$ cat src/rtl/cart_select_ctrl.sv
// cart_select_ctrl: cartridge selection and load sequencer between the board
// buttons, the main_mem flash loader and the NES core.
// Compile-time option: define CART_DEBOUNCE_EN to include the button debounce
// counter; when it is undefined the synchronised buttons are used directly.
module cart_select_ctrl #(
   parameter int DEBOUNCE_W   = 16,
   parameter int CE_DIV       = 4,
   parameter int DROP_TIMEOUT = 255
) (
   input  logic       clock,
   input  logic       reset,
   input  logic [4:0] buttons,
   input  logic       load_done,
   output logic       reload,
   output logic [3:0] index,
   output logic       nes_reset,
   output logic       nes_ce,
   output logic       busy
);

   localparam int              TW        = (DROP_TIMEOUT < 1) ? 1 : $clog2(DROP_TIMEOUT + 1);
   localparam logic [3:0]      CE_LAST   = 4'(CE_DIV - 1);
   localparam logic [TW-1:0]   DROP_LAST = TW'(DROP_TIMEOUT);

   typedef enum logic [2:0] {
      WAIT_LOAD,
      RUN,
      HELD,
      RELOAD,
      WAIT_DROP
   } state_t;

   // Reject parameter values the counters cannot represent.
   if (CE_DIV < 2 || CE_DIV > 16 || DEBOUNCE_W < 1) begin : g_bad_param
      $error("cart_select_ctrl: CE_DIV must be 2..16 and DEBOUNCE_W at least 1");
   end

   logic [4:0]    sync_meta;
   logic [4:0]    sync;
   logic [4:0]    stable;
   logic [1:0]    slot;
   logic [3:0]    ce_cnt;
   logic [TW-1:0] drop_cnt;
   state_t        state;
   state_t        state_next;

   // Two-flop synchroniser; idle (released) buttons read as ones.
   // NOTE: every clocked block uses non-blocking assignments so all registers
   // sample their inputs from the same edge regardless of statement order.
   always_ff @(posedge clock) begin
      if (reset) begin
         sync_meta <= '1;
         sync      <= '1;
      end else begin
         sync_meta <= buttons;
         sync      <= sync_meta;
      end
   end

`ifdef CART_DEBOUNCE_EN
   logic [4:0]            sync_prev;
   logic [DEBOUNCE_W-1:0] db_cnt;

   // Shared debounce counter: restarts whenever the synchronised inputs move
   // and saturates; stable only follows sync after a full quiet interval.
   always_ff @(posedge clock) begin
      if (reset) begin
         sync_prev <= '1;
         db_cnt    <= '0;
         stable    <= '1;
      end else begin
         sync_prev <= sync;
         if (sync != sync_prev) begin
            db_cnt <= '0;
         end else if (db_cnt != '1) begin
            db_cnt <= db_cnt + 1'b1;
         end
         if (sync == sync_prev && db_cnt == '1) begin
            stable <= sync;
         end
      end
   end
`else
   assign stable = sync;
`endif

   // Lowest-numbered pressed slot wins when several are held together.
   always_comb begin
      if (!stable[0]) begin
         slot = 2'd0;
      end else if (!stable[1]) begin
         slot = 2'd1;
      end else if (!stable[2]) begin
         slot = 2'd2;
      end else begin
         slot = 2'd3;
      end
   end

   // State register.
   always_ff @(posedge clock) begin
      if (reset) begin
         state <= WAIT_LOAD;
      end else begin
         state <= state_next;
      end
   end

   // Next-state and Moore output decode.
   // NOTE: every output is given a default before the case so no path leaves
   // a signal unassigned, which would otherwise infer a latch.
   always_comb begin
      state_next = state;
      reload     = 1'b0;
      nes_reset  = 1'b1;
      busy       = 1'b1;
      case (state)
         WAIT_LOAD: begin
            if (load_done) state_next = RUN;
         end
         RUN: begin
            nes_reset = 1'b0;
            busy      = 1'b0;
            if (stable[3:0] != 4'b1111) state_next = HELD;
         end
         HELD: begin
            nes_reset = 1'b0;
            busy      = 1'b0;
            if (stable[3:0] == 4'b1111) state_next = RELOAD;
         end
         RELOAD: begin
            reload     = 1'b1;
            state_next = WAIT_DROP;
         end
         WAIT_DROP: begin
            if (!load_done || drop_cnt == DROP_LAST) state_next = WAIT_LOAD;
         end
         default: state_next = WAIT_LOAD;
      endcase
   end

   // Bounds the wait for main_mem to acknowledge the reload by dropping load_done.
   always_ff @(posedge clock) begin
      if (reset || state != WAIT_DROP) begin
         drop_cnt <= '0;
      end else if (drop_cnt != DROP_LAST) begin
         drop_cnt <= drop_cnt + 1'b1;
      end
   end

   // ROM index follows the held buttons only while in HELD; frozen elsewhere.
   always_ff @(posedge clock) begin
      if (reset) begin
         index <= '0;
      end else if (state == HELD && stable[3:0] != 4'b1111) begin
         index <= {1'b0, ~stable[4], slot};
      end
   end

   // Free-running NES clock-enable divider; independent of the FSM.
   always_ff @(posedge clock) begin
      if (reset) begin
         ce_cnt <= '0;
      end else if (ce_cnt == CE_LAST) begin
         ce_cnt <= '0;
      end else begin
         ce_cnt <= ce_cnt + 1'b1;
      end
   end

   assign nes_ce = (ce_cnt == CE_LAST);

endmodule

$ cat config.mk
export PLATFORM = ihp-sg13g2
export DESIGN_NAME = cart_select_ctrl
export DESIGN_NICKNAME = d
export VERILOG_FILES = /design/src/rtl/cart_select_ctrl.sv
export SDC_FILE = /design/constraint.sdc
export NUM_CORES = 1
export LEC_CHECK = 0
export BUFFER_PORTS_ARGS = -buffer_cell sg13g2_buf_4
export CAP_MARGIN = 30
export CELL_PAD_IN_SITES_DETAIL_PLACEMENT = 0
export CELL_PAD_IN_SITES_GLOBAL_PLACEMENT = 1
export CORE_UTILIZATION = 37
export CTS_BUF_LIST = sg13g2_buf_2 sg13g2_buf_4 sg13g2_buf_8
export DETAILED_ROUTE_END_ITERATION = 12
export GPL_TIMING_DRIVEN = 0
export MAX_ROUTING_LAYER = Metal4
export PLACE_DENSITY = 0.68
export SETUP_SLACK_MARGIN = 0.4
export SYNTH_ARGS = -nofsm -noshare
export SYNTH_HDL_FRONTEND = slang
export SYNTH_SLANG_ARGS = --single-unit
$ cat constraint.sdc
create_clock -name clock -period 0.8 [get_ports clock]
set_clock_uncertainty 0.05 [all_clocks]
set_input_delay 0.16 -clock clock [delete_from_list [all_inputs] [get_ports clock]]
set_output_delay 0.16 -clock clock [all_outputs]
set_load 0.1 [all_outputs]
### Word-level counts from Yosys, hierarchy flattened

Cells that the tools add are included.

* add/subtract/negate cells: 2
* equality and inequality tests: 14
* multiplexer cells: 10
* bitwise gates (word level): 1
* reductions and logical operators: 8

Operators by type and width (number)
* $pmux 3 s5: 1
* $mux 3: 4
* $add 8x1->8 const B: 1
* $eq 8x8->1 const B: 1
* $ne 2x2->1 const B: 4
* $ne 8x8->1 const B: 1
* $eq 3x2->1 const B: 2
* $add 4x1->4 const B: 1
* $eq 4x2->1 const B: 1
* $eq 4x4->1 const B: 1
* $mux 2: 2
* $ne 4x4->1 const B: 1
* $reduce_and 4->1: 1
* $reduce_or 2->1: 2
* $eq 3x1->1 const B: 1
* $eq 3x3->1 const B: 1
* $logic_not 3->1: 1
* $mux 1: 3
* $ne 3x3->1 const B: 1
* $logic_or 1x1->1: 2
* $logic_and 1x1->1: 1
* $logic_not 1->1: 1
* $not 1->1: 1

* bits in registers: 28
* input bits: 8
* output and inout port bits: 8
* word-level logic and storage cells: 41

### Longest topological paths before layout

Gate-level depths: netlist of the first run.

* depth in word-level cells: 4
* depth in mapped cells: 5

### Worst setup path before layout of the first run

Ideal clock, no wire load.

* kind: register to output
* start point: register state[0]
* end point: output nes_reset
* data arrival time: 1573 ps
* data required time: 590 ps
* slack: -983 ps
* cell stages (with the launch flop): 4
* path buffers: 1
* cells stage by stage: dfrbpq_1 > nor2b_1 > o21ai_1 > buf_1

* word-level cells in the longest chain between the ends: 3
* elaborated cells between the ends (all ways): 4

Ends and longest elaborated chain
* start, declared: RTL line 44 `state_t state;`
* start signal, assigned: RTL line 105 `state <= state_next;`
* $eq 3x2->1 or $eq 3x1->1 (tied branches)
* $reduce_or 2->1 (no source line) (*)
* $mux 1 (*)
* end, declared: RTL line 16 `output logic nes_reset,`

Every way passes the cells marked *; elsewhere a longest branch is shown, timed or not.

### Worst setup path in the final report of the first run

* start point: register state[1]
* end point: output busy

* word-level cells in the longest chain between the ends: 3
* elaborated cells between the ends (all ways): 4

Ends and longest elaborated chain
* $eq 3x2->1 or $eq 3x1->1 (tied branches): RTL line 117 `case (state)`
* $reduce_or 2->1 (no source line) (*)
* $mux 1 (*): RTL line 117
* end, declared: RTL line 18 `output logic busy`

Marks and branches as above.

==> flow_summary.json, run 1 <==
{
  "violations": "setup timing",
  "vias_per_cell": 5.02,
  "fmax_mhz": 893,
  "timing.final.crit_share": 1.40,
  "grt_max_degree": 9,
  "track_usage": 0.0625,
  "synth.avg_cell_area_um2": 18.4,
  "gp_congestion": 0.601,
  "cp_max_fo": 4,
  "ctsHoldBuffers": 0,
  "crit_type": "flip-flop to output pin",
  "clockBufferDepth": 2,
  "critPathLaunchType": "flip-flop",
  "powerDensity_mw_per_mm2": 834,
  "r2r-start": "state[1]",
  "portBuffers": 13,
  "min_period_ps": 1120,
  "hold_violations": 0,
  "synthMuxAreaShare": 0.0157,
  "crit_required_ps": 590,
  "rsz0062_at_grt": "yes",
  "hold_ws_ps": 88.1,
  "synth-seq-area-share": 0.592,
  "p_total_uw": 2970,
  "nWellTaps": 0,
  "boundaryPins": 16,
  "worstHoldPathCells": 2,
  "drv_fanout": 0,
  "numCtsBuffers": 5,
  "grt_util_metal3": 0.0649,
  "antenna_cells": 0,
  "drv_cap": 0,
  "final_common_cell": "tiehi",
  "finalMaxSlewViolations": 0,
  "drt_pre_antenna_iters": 4,
  "p_comb_frac": 0.149,
  "grt_pass1_vias": 1027,
  "layout-drive-gt1-share": 0.328,
  "row_count": 20,
  "synth-compound-area-share": 0.0611,
  "r2r_cells": 6,
  "syn-cell-area_mm2": 0.00232,
  "synth_simple_gate_area_frac": 0.265,
  "seqCellArea_mm2": 0.00139,
  "final_nets": 208,
  "tritoncts": "built",
  "p_sw_uw": 525,
  "peakVddDrop_v": 0.00825,
  "sw_frac_of_total": 0.177,
  "vias": 1009,
  "critPathCaptureType": "output pin",
  "grt.busiest_layer": "Metal2",
  "min_path_type": "primary input to flip-flop",
  "pwr-share-seq": 0.645,
  "final_cell_mix": "tiehi (28), buf_1 (16), dfrbpq_1 (16)",
  "finalInstanceArea_mm2": 0.00356,
  "status": "complete, but fails checks",
  "multi_input_comb_area_um2": 885,
  "area_growth_pct": 53.7,
  "drc_errors": 0,
  "grt_use_metal4": 0,
  "whs_endpoint": "sync_meta[0]",
  "setup_slack_ps": -320,
  "synth_comb_area_leader": "simple AND/OR/NAND/NOR gates",
  "worst_pin_slew_ps": 173,
  "dpl_cell_area_mm2": 0.00288,
  "grt-ovfl-total": 0,
  "synth_cell_types": 27,
  "antenna_left": 0,
  "path_clk_slew_ps": 50,
  "die_w_um": 114,
  "pwr-share-clk": 0.206,
  "fillers": 294,
  "ctsHtreeMaxLevel": 2,
  "arrival_ps": 910,
  "start_util": 0.389,
  "synth_warnings": 1,
  "die_area_mm2": 0.0130,
  "post_drt_wl_per_cell_um": 19.4,
  "metal2_usage": 0.122,
  "holdCritStartpoint": "buttons[0]",
  "drtIter0Drc": 37,
  "core_area_mm2": 0.00595,
  "setup_viol": 16,
  "grt_first_pass_wirelength_mm": 6.31,
  "leakagePower_uw": 0.184,
  "r2r_end": "index[2]",
  "drt-total-wl_mm": 3.90,
  "fp.dieH_um": 114,
  "hpwl_mm": 2.38,
  "synth_xor_area_frac": 0.0125,
  "antenna_found_initial": 0,
  "max-slew-margin-rel": 0.931,
  "ys_ff_latch": 28,
  "clk_latency_ps": 200,
  "cts_sinks": 28,
  "synth_cells": 126,
  "r2r_setup_slack_ps": -240,
  "root_buffer": "buf_4",
  "internal_power_uw": 2450
}
==> per-stage QoR <==
stage | std cells | TNS [ps] | setup slack (ps) | util
5_1_grt | 201 | -3850 | -377 | 0.598
2_1_floorplan | 153 | -1480 | -807 | -
3_5_place_dp | 169 | -3400 | -203 | 0.484
4_1_cts | 193 | -2150 | -310 | 0.579
6_report | 201 | -2820 | -320 | 0.598
3_3_place_gp | 166 | -516 | -151 | 0.480
==> final cells by class <==
type / instances / share of cell area
sequential: 28 / 0.391
multi-input combinational: 83 / 0.249
timing repair buffer: 40 / 0.209
tie: 29 / 0.0591
buffer: 7 / 0.0540
clock buffer: 8 / 0.0280
inverter: 6 / 0.00968
==> how the worst max path moves through the flow <==
stage / startpoint / endpoint / slack [ps]
global placement: state[0] / nes_reset / -150
floorplan: state[0] / nes_reset / -810
global route: state[0] / busy / -380
CTS: state[0] / busy / -310
finish: state[1] / busy / -320
detailed placement: reset / drop_cnt[1] / -200
==> metal layers <==
metal,vias to the layer above,share of wire,wire [um]
Metal4,0,0.0051,20
Metal3,8,0.39,1530
Metal1,576,-,-
Metal5,-,0,0
Metal2,425,0.60,2350
==> sequential cells by signal, summed over array words and instances (netlist names) <==
| register | flops |
|---|---|
| stable | 5 |
| drop_cnt | 8 |
| index | 3 |
| sync_meta | 5 |
| ce_cnt | 4 |
| state | 3 |
==> power groups by stage <==
stage               registers (uW)  clock network, uW  logic [uW]
global placement              1950                  0         265
detailed placement            1950                  0         269
CTS                           1910                644         412
global route                  1910                704         469
finish                        1920                613         444
floorplan                     1950                  0         202
==> cells by family (layout without fill, tap and decap cells) <==
logic type	Yosys count	count (layout)
AOI/OAI and AO/OA	15	15
xor gates and xnor gates	2	2
buffers and inverters	13	61
DFF	28	28
muxes	2	2
other	2	29
and+or+nand+nor	64	64
==> repair_timing <==
action | CTS | global route
setup buffers | 16 | 8
gates cloned | 0 | 0
endpoints found under the setup margin | 35 | 34
hold endpoints to repair | 0 | 0
resized for setup | 35 | 7
pin swaps | 12 | 9
==> synthesized netlist by cell type <==
| cell type | instances | area [um2] |
|---|---|---|
| nand4_1 | 4 | 43.5 |
| xor2_1 | 1 | 14.5 |
| mux2_1 | 2 | 36.3 |
| nand3b_1 | 2 | 25.4 |
| buf_4 | 1 | 14.5 |
| o21ai_1 | 3 | 27.2 |
| and3_1 | 5 | 63.5 |
| buf_8 | 1 | 23.6 |
| nand2b_1 | 1 | 9.07 |
| nor2b_1 | 6 | 54.4 |
| nand2_1 | 6 | 43.5 |
| nand3_1 | 7 | 63.5 |
| tiehi | 1 | 7.26 |
| buf_1 | 3 | 21.8 |
| a221oi_1 | 1 | 14.5 |
| nor2b_2 | 1 | 12.7 |
| nor2_1 | 8 | 58.1 |
| tielo | 1 | 7.26 |
| and2_1 | 3 | 27.2 |
| dfrbpq_1 | 28 | 1370 |
| xnor2_1 | 1 | 14.5 |
| nor3_1 | 7 | 63.5 |
| and4_1 | 4 | 58.1 |
| or2_1 | 10 | 90.7 |
| a21oi_1 | 11 | 99.8 |
| buf_2 | 2 | 18.1 |
| inv_1 | 6 | 32.7 |
==> worst max-delay path, cell delays in order (launching register included) <==
cell,delay (ps)
dfrbpq_2,210
nor2b_2,90
o21ai_1,170
buf_2,150
buf_16,90
(Power assumes the default switching activity.)
==> run 2, diff against run 1 <==
PLACE_DENSITY = 0.65   (was 0.68)
clock period = 1.37 ns   (was 0.8 ns; I/O delays follow)
==> run 2 against run 1 <==
Sequential cell count stayed put. Sequential power is 42% lower. Sequential share of layout area is 5.1 points higher. Critical path depth stayed put. Critical path type unchanged. The run now ends clean. Largest cell class unchanged.
==> flow_summary.json, run 2 (synthesis gave the netlist of run 1 again) <==
{
  "wl_metal4_um": 82,
  "powerDensity_mw_per_mm2": 533,
  "fillers": 337,
  "start_util": 0.389,
  "whs_endpoint": "sync_meta[0]",
  "largest_reg_flops": 8,
  "ctsHtreeMaxLevel": 2,
  "drv_fanout": 0,
  "worst_pin_slew_ps": 175,
  "clockBufferDepth": 2,
  "dp_slack_ps": 244,
  "pwr-share-clk": 0.204,
  "internal_power_uw": 1370,
  "top_register": "drop_cnt",
  "p_total_uw": 1660,
  "cts_sinks": 28,
  "antenna_cells": 0,
  "crit_type": "flip-flop to output pin",
  "vias_per_cell": 5.14,
  "final_nets": 200,
  "numCtsBuffers": 5,
  "sw_frac_of_total": 0.177,
  "path_clk_slew_ps": 50,
  "holdCritStartpoint": "buttons[0]",
  "worstHoldPathCells": 2,
  "nWellTaps": 0,
  "wl_metal2_mm": 2.34,
  "antenna_found_initial": 0,
  "core_area_mm2": 0.00595,
  "hold_ws_ps": 200,
  "fmax_mhz": 814,
  "cp_max_fo": 4,
  "drt_pre_antenna_iters": 4,
  "clk_latency_ps": 200,
  "post_drt_wl_per_cell_um": 20.0,
  "hold_violations": 0,
  "cp_slowest_cell": "dfrbpq_2",
  "max-slew-margin-rel": 0.930,
  "crit_chain": "nor2b_2 -> o21ai_1 -> buf_2 -> buf_16",
  "r2r_cells": 8,
  "p_sw_uw": 294,
  "grt-ovfl-total": 0,
  "root_buffer": "buf_4",
  "ctsHoldBuffers": 0,
  "peakVddDrop_v": 0.00416,
  "wl_metal3_mm": 1.43,
  "critPathCaptureType": "output pin",
  "final_cell_mix": "tiehi (28), dfrbpq_1 (24), buf_1 (15)",
  "grt_first_pass_wirelength_mm": 5.82,
  "timing.final.crit_share": 0.897,
  "gp_congestion": 0.600,
  "leakagePower_uw": 0.195,
  "setup_viol": 0,
  "fp.dieH_um": 114,
  "layout-drive-gt1-share": 0.250,
  "cpPeakStageDelay_ps": 210,
  "p_comb_frac": 0.124,
  "drc_errors": 0,
  "die_area_mm2": 0.0130,
  "row_count": 20,
  "min_path_type": "primary input to flip-flop",
  "min_period_ps": 1230,
  "final_common_cell": "tiehi",
  "grt_pass1_vias": 966,
  "hpwl_mm": 2.48,
  "drtIter0Drc": 43,
  "tritoncts": "built",
  "vias": 987,
  "crit_required_ps": 1050,
  "critPathLaunchType": "flip-flop",
  "portBuffers": 13,
  "r2r_setup_slack_ps": 230,
  "arrival_ps": 900,
  "grt_max_degree": 9,
  "area_growth_pct": 34.7,
  "finalMaxSlewViolations": 0,
  "r2r_end": "index[0]",
  "die_w_um": 114,
  "pwr-share-seq": 0.672,
  "rsz0062_at_grt": "yes",
  "track_usage": 0.0577,
  "antenna_left": 0,
  "dpl_cell_area_mm2": 0.00277,
  "reg_top3": "drop_cnt: 8 flops, stable: 5 flops, sync_meta: 5 flops",
  "setup_slack_ps": 141,
  "r2r-start": "state[1]",
  "drt-total-wl_mm": 3.85,
  "finalInstanceArea_mm2": 0.00312,
  "drv_cap": 0,
  "boundaryPins": 16,
  "status": "completed"
}
-- run 2: cell types whose count changed in the layout (fill, tap and decap cells not counted), sizes merged --
cell	before	now
buf	55	46
-- run 2: cell type report --
cell class,count,area [um2],share of cell area
multi-input cells,83,887,0.284
repair buffers,32,417,0.134
tie cells,29,210,0.0674
flip-flops and latches,28,1380,0.442
clock buffers,7,90.7,0.0291
plain buffers,7,103,0.0331
inverters,6,32.7,0.0105
-- run 2: how the worst max path moves through the flow --
stage               depth (start not counted)  slack (ps)     start          end
finish                                      4         140  state[0]         busy
global route                                5          90  state[1]       reload
CTS                                         4         160  state[0]         busy
detailed placement                          6         240     reset  drop_cnt[6]
global placement                            4         300  state[0]    nes_reset
floorplan                                   3        -350  state[0]    nes_reset
-- run 2: per-stage QoR --
step | cells | util | setup TNS (ps)
detailed placement | 169 | 0.465 | 0
global route | 192 | 0.524 | 0
CTS | 186 | 0.503 | 0
floorplan | 153 | - | -399
finish | 192 | 0.524 | 0
global placement | 166 | 0.461 | 0
-- run 2: repair_timing --
item	4_1_cts	5_1_grt
endpoints found under the hold margin	0	0
resized for setup	6	12
setup buffers	10	6
pin swaps	2	9
endpoints found under the setup margin	10	15
-- run 2: worst max-delay path: cells and delay by family (launching register included) --
| family | cells | cell delay, ps |
|---|---|---|
| flops | 1 | 210 |
| buf+inv | 2 | 240 |
| simple gates | 1 | 90 |
| compound gates | 1 | 170 |
-- run 2: per-layer routing --
| layer | track usage | share of wire | vias to the layer above |
|---|---|---|---|
| Metal1 | - | - | 551 |
| Metal2 | 0.117 | 0.61 | 419 |
| Metal3 | 0.0567 | 0.37 | 17 |
| Metal4 | 0 | 0.021 | 0 |
| Metal5 | - | 0 | - |
-- run 2: power by group through the flow --
stage / clock [uW] / sequential (uW) / combinational (uW)
CTS: 350 / 1120 / 186
detailed placement: 0 / 1140 / 147
finish: 339 / 1120 / 207
floorplan: 0 / 1140 / 108
global placement: 0 / 1130 / 145
global route: 386 / 1120 / 220
==> run 3, diff against run 2 <==
CTS_BUF_LIST = sg13g2_buf_8   (was sg13g2_buf_2 sg13g2_buf_4 sg13g2_buf_8)
==> run 3 against run 2 <==
Highest routed layer unchanged. Non-clock buffer count grew 3. Via count up 2.8%. Clock-buffer cell count decreased by 2. Worst setup slack improved by 54 ps. Sequential power hardly changed. Sequential cell count is the same. Worst hold slack gained 29 ps. Critical path depth is 1 higher. Register-to-register slack better by 40 ps.
==> flow_summary.json, run 3 (synthesis gave the netlist of run 1 again) <==
{
  "nWellTaps": 0,
  "crit_required_ps": 1050,
  "drtIter0Drc": 57,
  "antenna_cells": 0,
  "leakagePower_uw": 0.194,
  "root_buffer": "buf_8",
  "start_util": 0.389,
  "layout-drive-gt1-share": 0.246,
  "crit_buf_inv": 3,
  "cpPeakStageDelay_ps": 200,
  "r2r_setup_slack_ps": 270,
  "gp_congestion": 0.600,
  "cp_common_cell": "buf_2",
  "area_growth_pct": 38.5,
  "rsz0062_at_grt": "yes",
  "holdCritStartpoint": "sync_meta[2]",
  "critPathCaptureType": "output pin",
  "hold_violations": 0,
  "endpoint": "busy",
  "p_comb_frac": 0.119,
  "grt_max_degree": 9,
  "antenna_left": 0,
  "tritoncts": "built",
  "wl_metal2_mm": 2.35,
  "path_delay_family": "buffers and inverters",
  "timing.final.crit_share": 0.858,
  "grt_first_pass_wirelength_mm": 5.98,
  "clockBufferDepth": 2,
  "min_period_ps": 1180,
  "clk_latency_ps": 140,
  "final_cell_mix": "tiehi (28), dfrbpq_1 (24), buf_1 (17)",
  "ctsHtreeMaxLevel": 2,
  "arrival_ps": 850,
  "p_sw_uw": 313,
  "pwr-share-seq": 0.622,
  "pwr-share-clk": 0.258,
  "drv_cap": 0,
  "crit_type": "flip-flop to output pin",
  "path_depth": 5,
  "die_area_mm2": 0.0130,
  "finalMaxSlewViolations": 0,
  "powerDensity_mw_per_mm2": 562,
  "wl_metal3_mm": 1.46,
  "core_area_mm2": 0.00595,
  "r2r_end": "drop_cnt[7]",
  "critPathLaunchType": "flip-flop",
  "portBuffers": 13,
  "status": "completed",
  "sw_frac_of_total": 0.174,
  "max-slew-margin-rel": 0.945,
  "setup_slack_ps": 195,
  "cp_max_fo": 4,
  "final_core_util": 0.539,
  "drt_pre_antenna_iters": 4,
  "min_path_type": "flip-flop to flip-flop",
  "cts_sinks": 28,
  "antenna_found_initial": 0,
  "final_common_cell": "tiehi",
  "fmax_mhz": 851,
  "row_count": 20,
  "path_clk_slew_ps": 30,
  "hpwl_mm": 2.48,
  "dp_slack_ps": 244,
  "die_w_um": 114,
  "worst_pin_slew_ps": 138,
  "post_drt_wl_per_cell_um": 20.1,
  "reg_top3": "drop_cnt: 8 flops, stable: 5 flops, sync_meta: 5 flops",
  "fp.dieH_um": 114,
  "setup_viol": 0,
  "drt-total-wl_mm": 3.91,
  "wl_metal4_um": 97,
  "grt_pass1_vias": 980,
  "drv_fanout": 0,
  "r2r_cells": 9,
  "crit_chain": "nor2b_2 -> o21ai_1 -> buf_2 -> buf_2 -> buf_16",
  "final_nets": 203,
  "numCtsBuffers": 5,
  "vias": 1015,
  "grt-ovfl-total": 0,
  "r2r-start": "state[1]",
  "largest_reg_flops": 8,
  "cp_slowest_cell": "dfrbpq_2",
  "internal_power_uw": 1490,
  "drc_errors": 0,
  "peakVddDrop_v": 0.00231,
  "top_register": "drop_cnt",
  "track_usage": 0.0587,
  "ctsHoldBuffers": 0,
  "boundaryPins": 16,
  "vias_per_cell": 5.21,
  "startpoint": "state[0]"
}
## run 3: repair_timing
item,4_1_cts,5_1_grt
setup buffers,12,7
endpoints found under the hold margin,0,0
gates resized for setup,10,10
setup endpoints to repair,8,20
pin swaps,5,7
## run 3: routing by layer
metal | vias up | part of all wire | track usage
Metal1 | 562 | - | -
Metal2 | 437 | 0.60 | 0.118
Metal3 | 16 | 0.37 | 0.0581
Metal4 | 0 | 0.025 | 0
Metal5 | - | 0 | -
## run 3: worst min path at each step
stage / to / slack (ps) / cells after the start
floorplan: stable[0] / 220 / 1
global placement: stable[2] / 220 / 1
detailed placement: stable[2] / 220 / 1
CTS: stable[2] / 230 / 1
global route: stable[2] / 240 / 1
finish: stable[2] / 230 / 1
## run 3: worst reg2reg max path, stage by stage, from the launching register on
cell and delay [ps]:
dfrbpq_2 200, buf_1 90, buf_1 70, buf_1 80, buf_2 80, nor2_2 60, nand3_1 110, buf_8 120
buf_1 70, a21oi_1 50
## run 3: through the flow
| stage | cells | hold slack [ps] | setup TNS (ps) | power (uW) | instance area, um2 |
|---|---|---|---|---|---|
| 6_report | 195 | 229 | 0 | 1800 | 3210 |
| 5_1_grt | 195 | 240 | 0 | 1860 | 3210 |
| 4_1_cts | 188 | 229 | 0 | 1790 | 3080 |
| 3_5_place_dp | 169 | 221 | 0 | 1280 | 2770 |
| 3_3_place_gp | 166 | 220 | 0 | 1280 | 2750 |
| 2_1_floorplan | 153 | 216 | -399 | 1250 | 2560 |
## run 3: final cells by class
type | count | area [um2]
tie | 29 | 210
clock inverter | 2 | 10.9
sequential | 28 | 1380
timing repair buffer | 35 | 463
buffer | 7 | 103
multi-input combinational | 83 | 893
fill | 328 | 2740
inverter | 6 | 32.7
clock buffer | 5 | 118
## run 3: power groups by stage
stage | combinational (uW) | clock (uW) | sequential [uW]
after CTS | 190 | 477 | 1120
after floorplan | 108 | 0 | 1140
final | 215 | 466 | 1120
after global placement | 145 | 0 | 1130
after detailed placement | 147 | 0 | 1140
after global routing | 230 | 511 | 1120
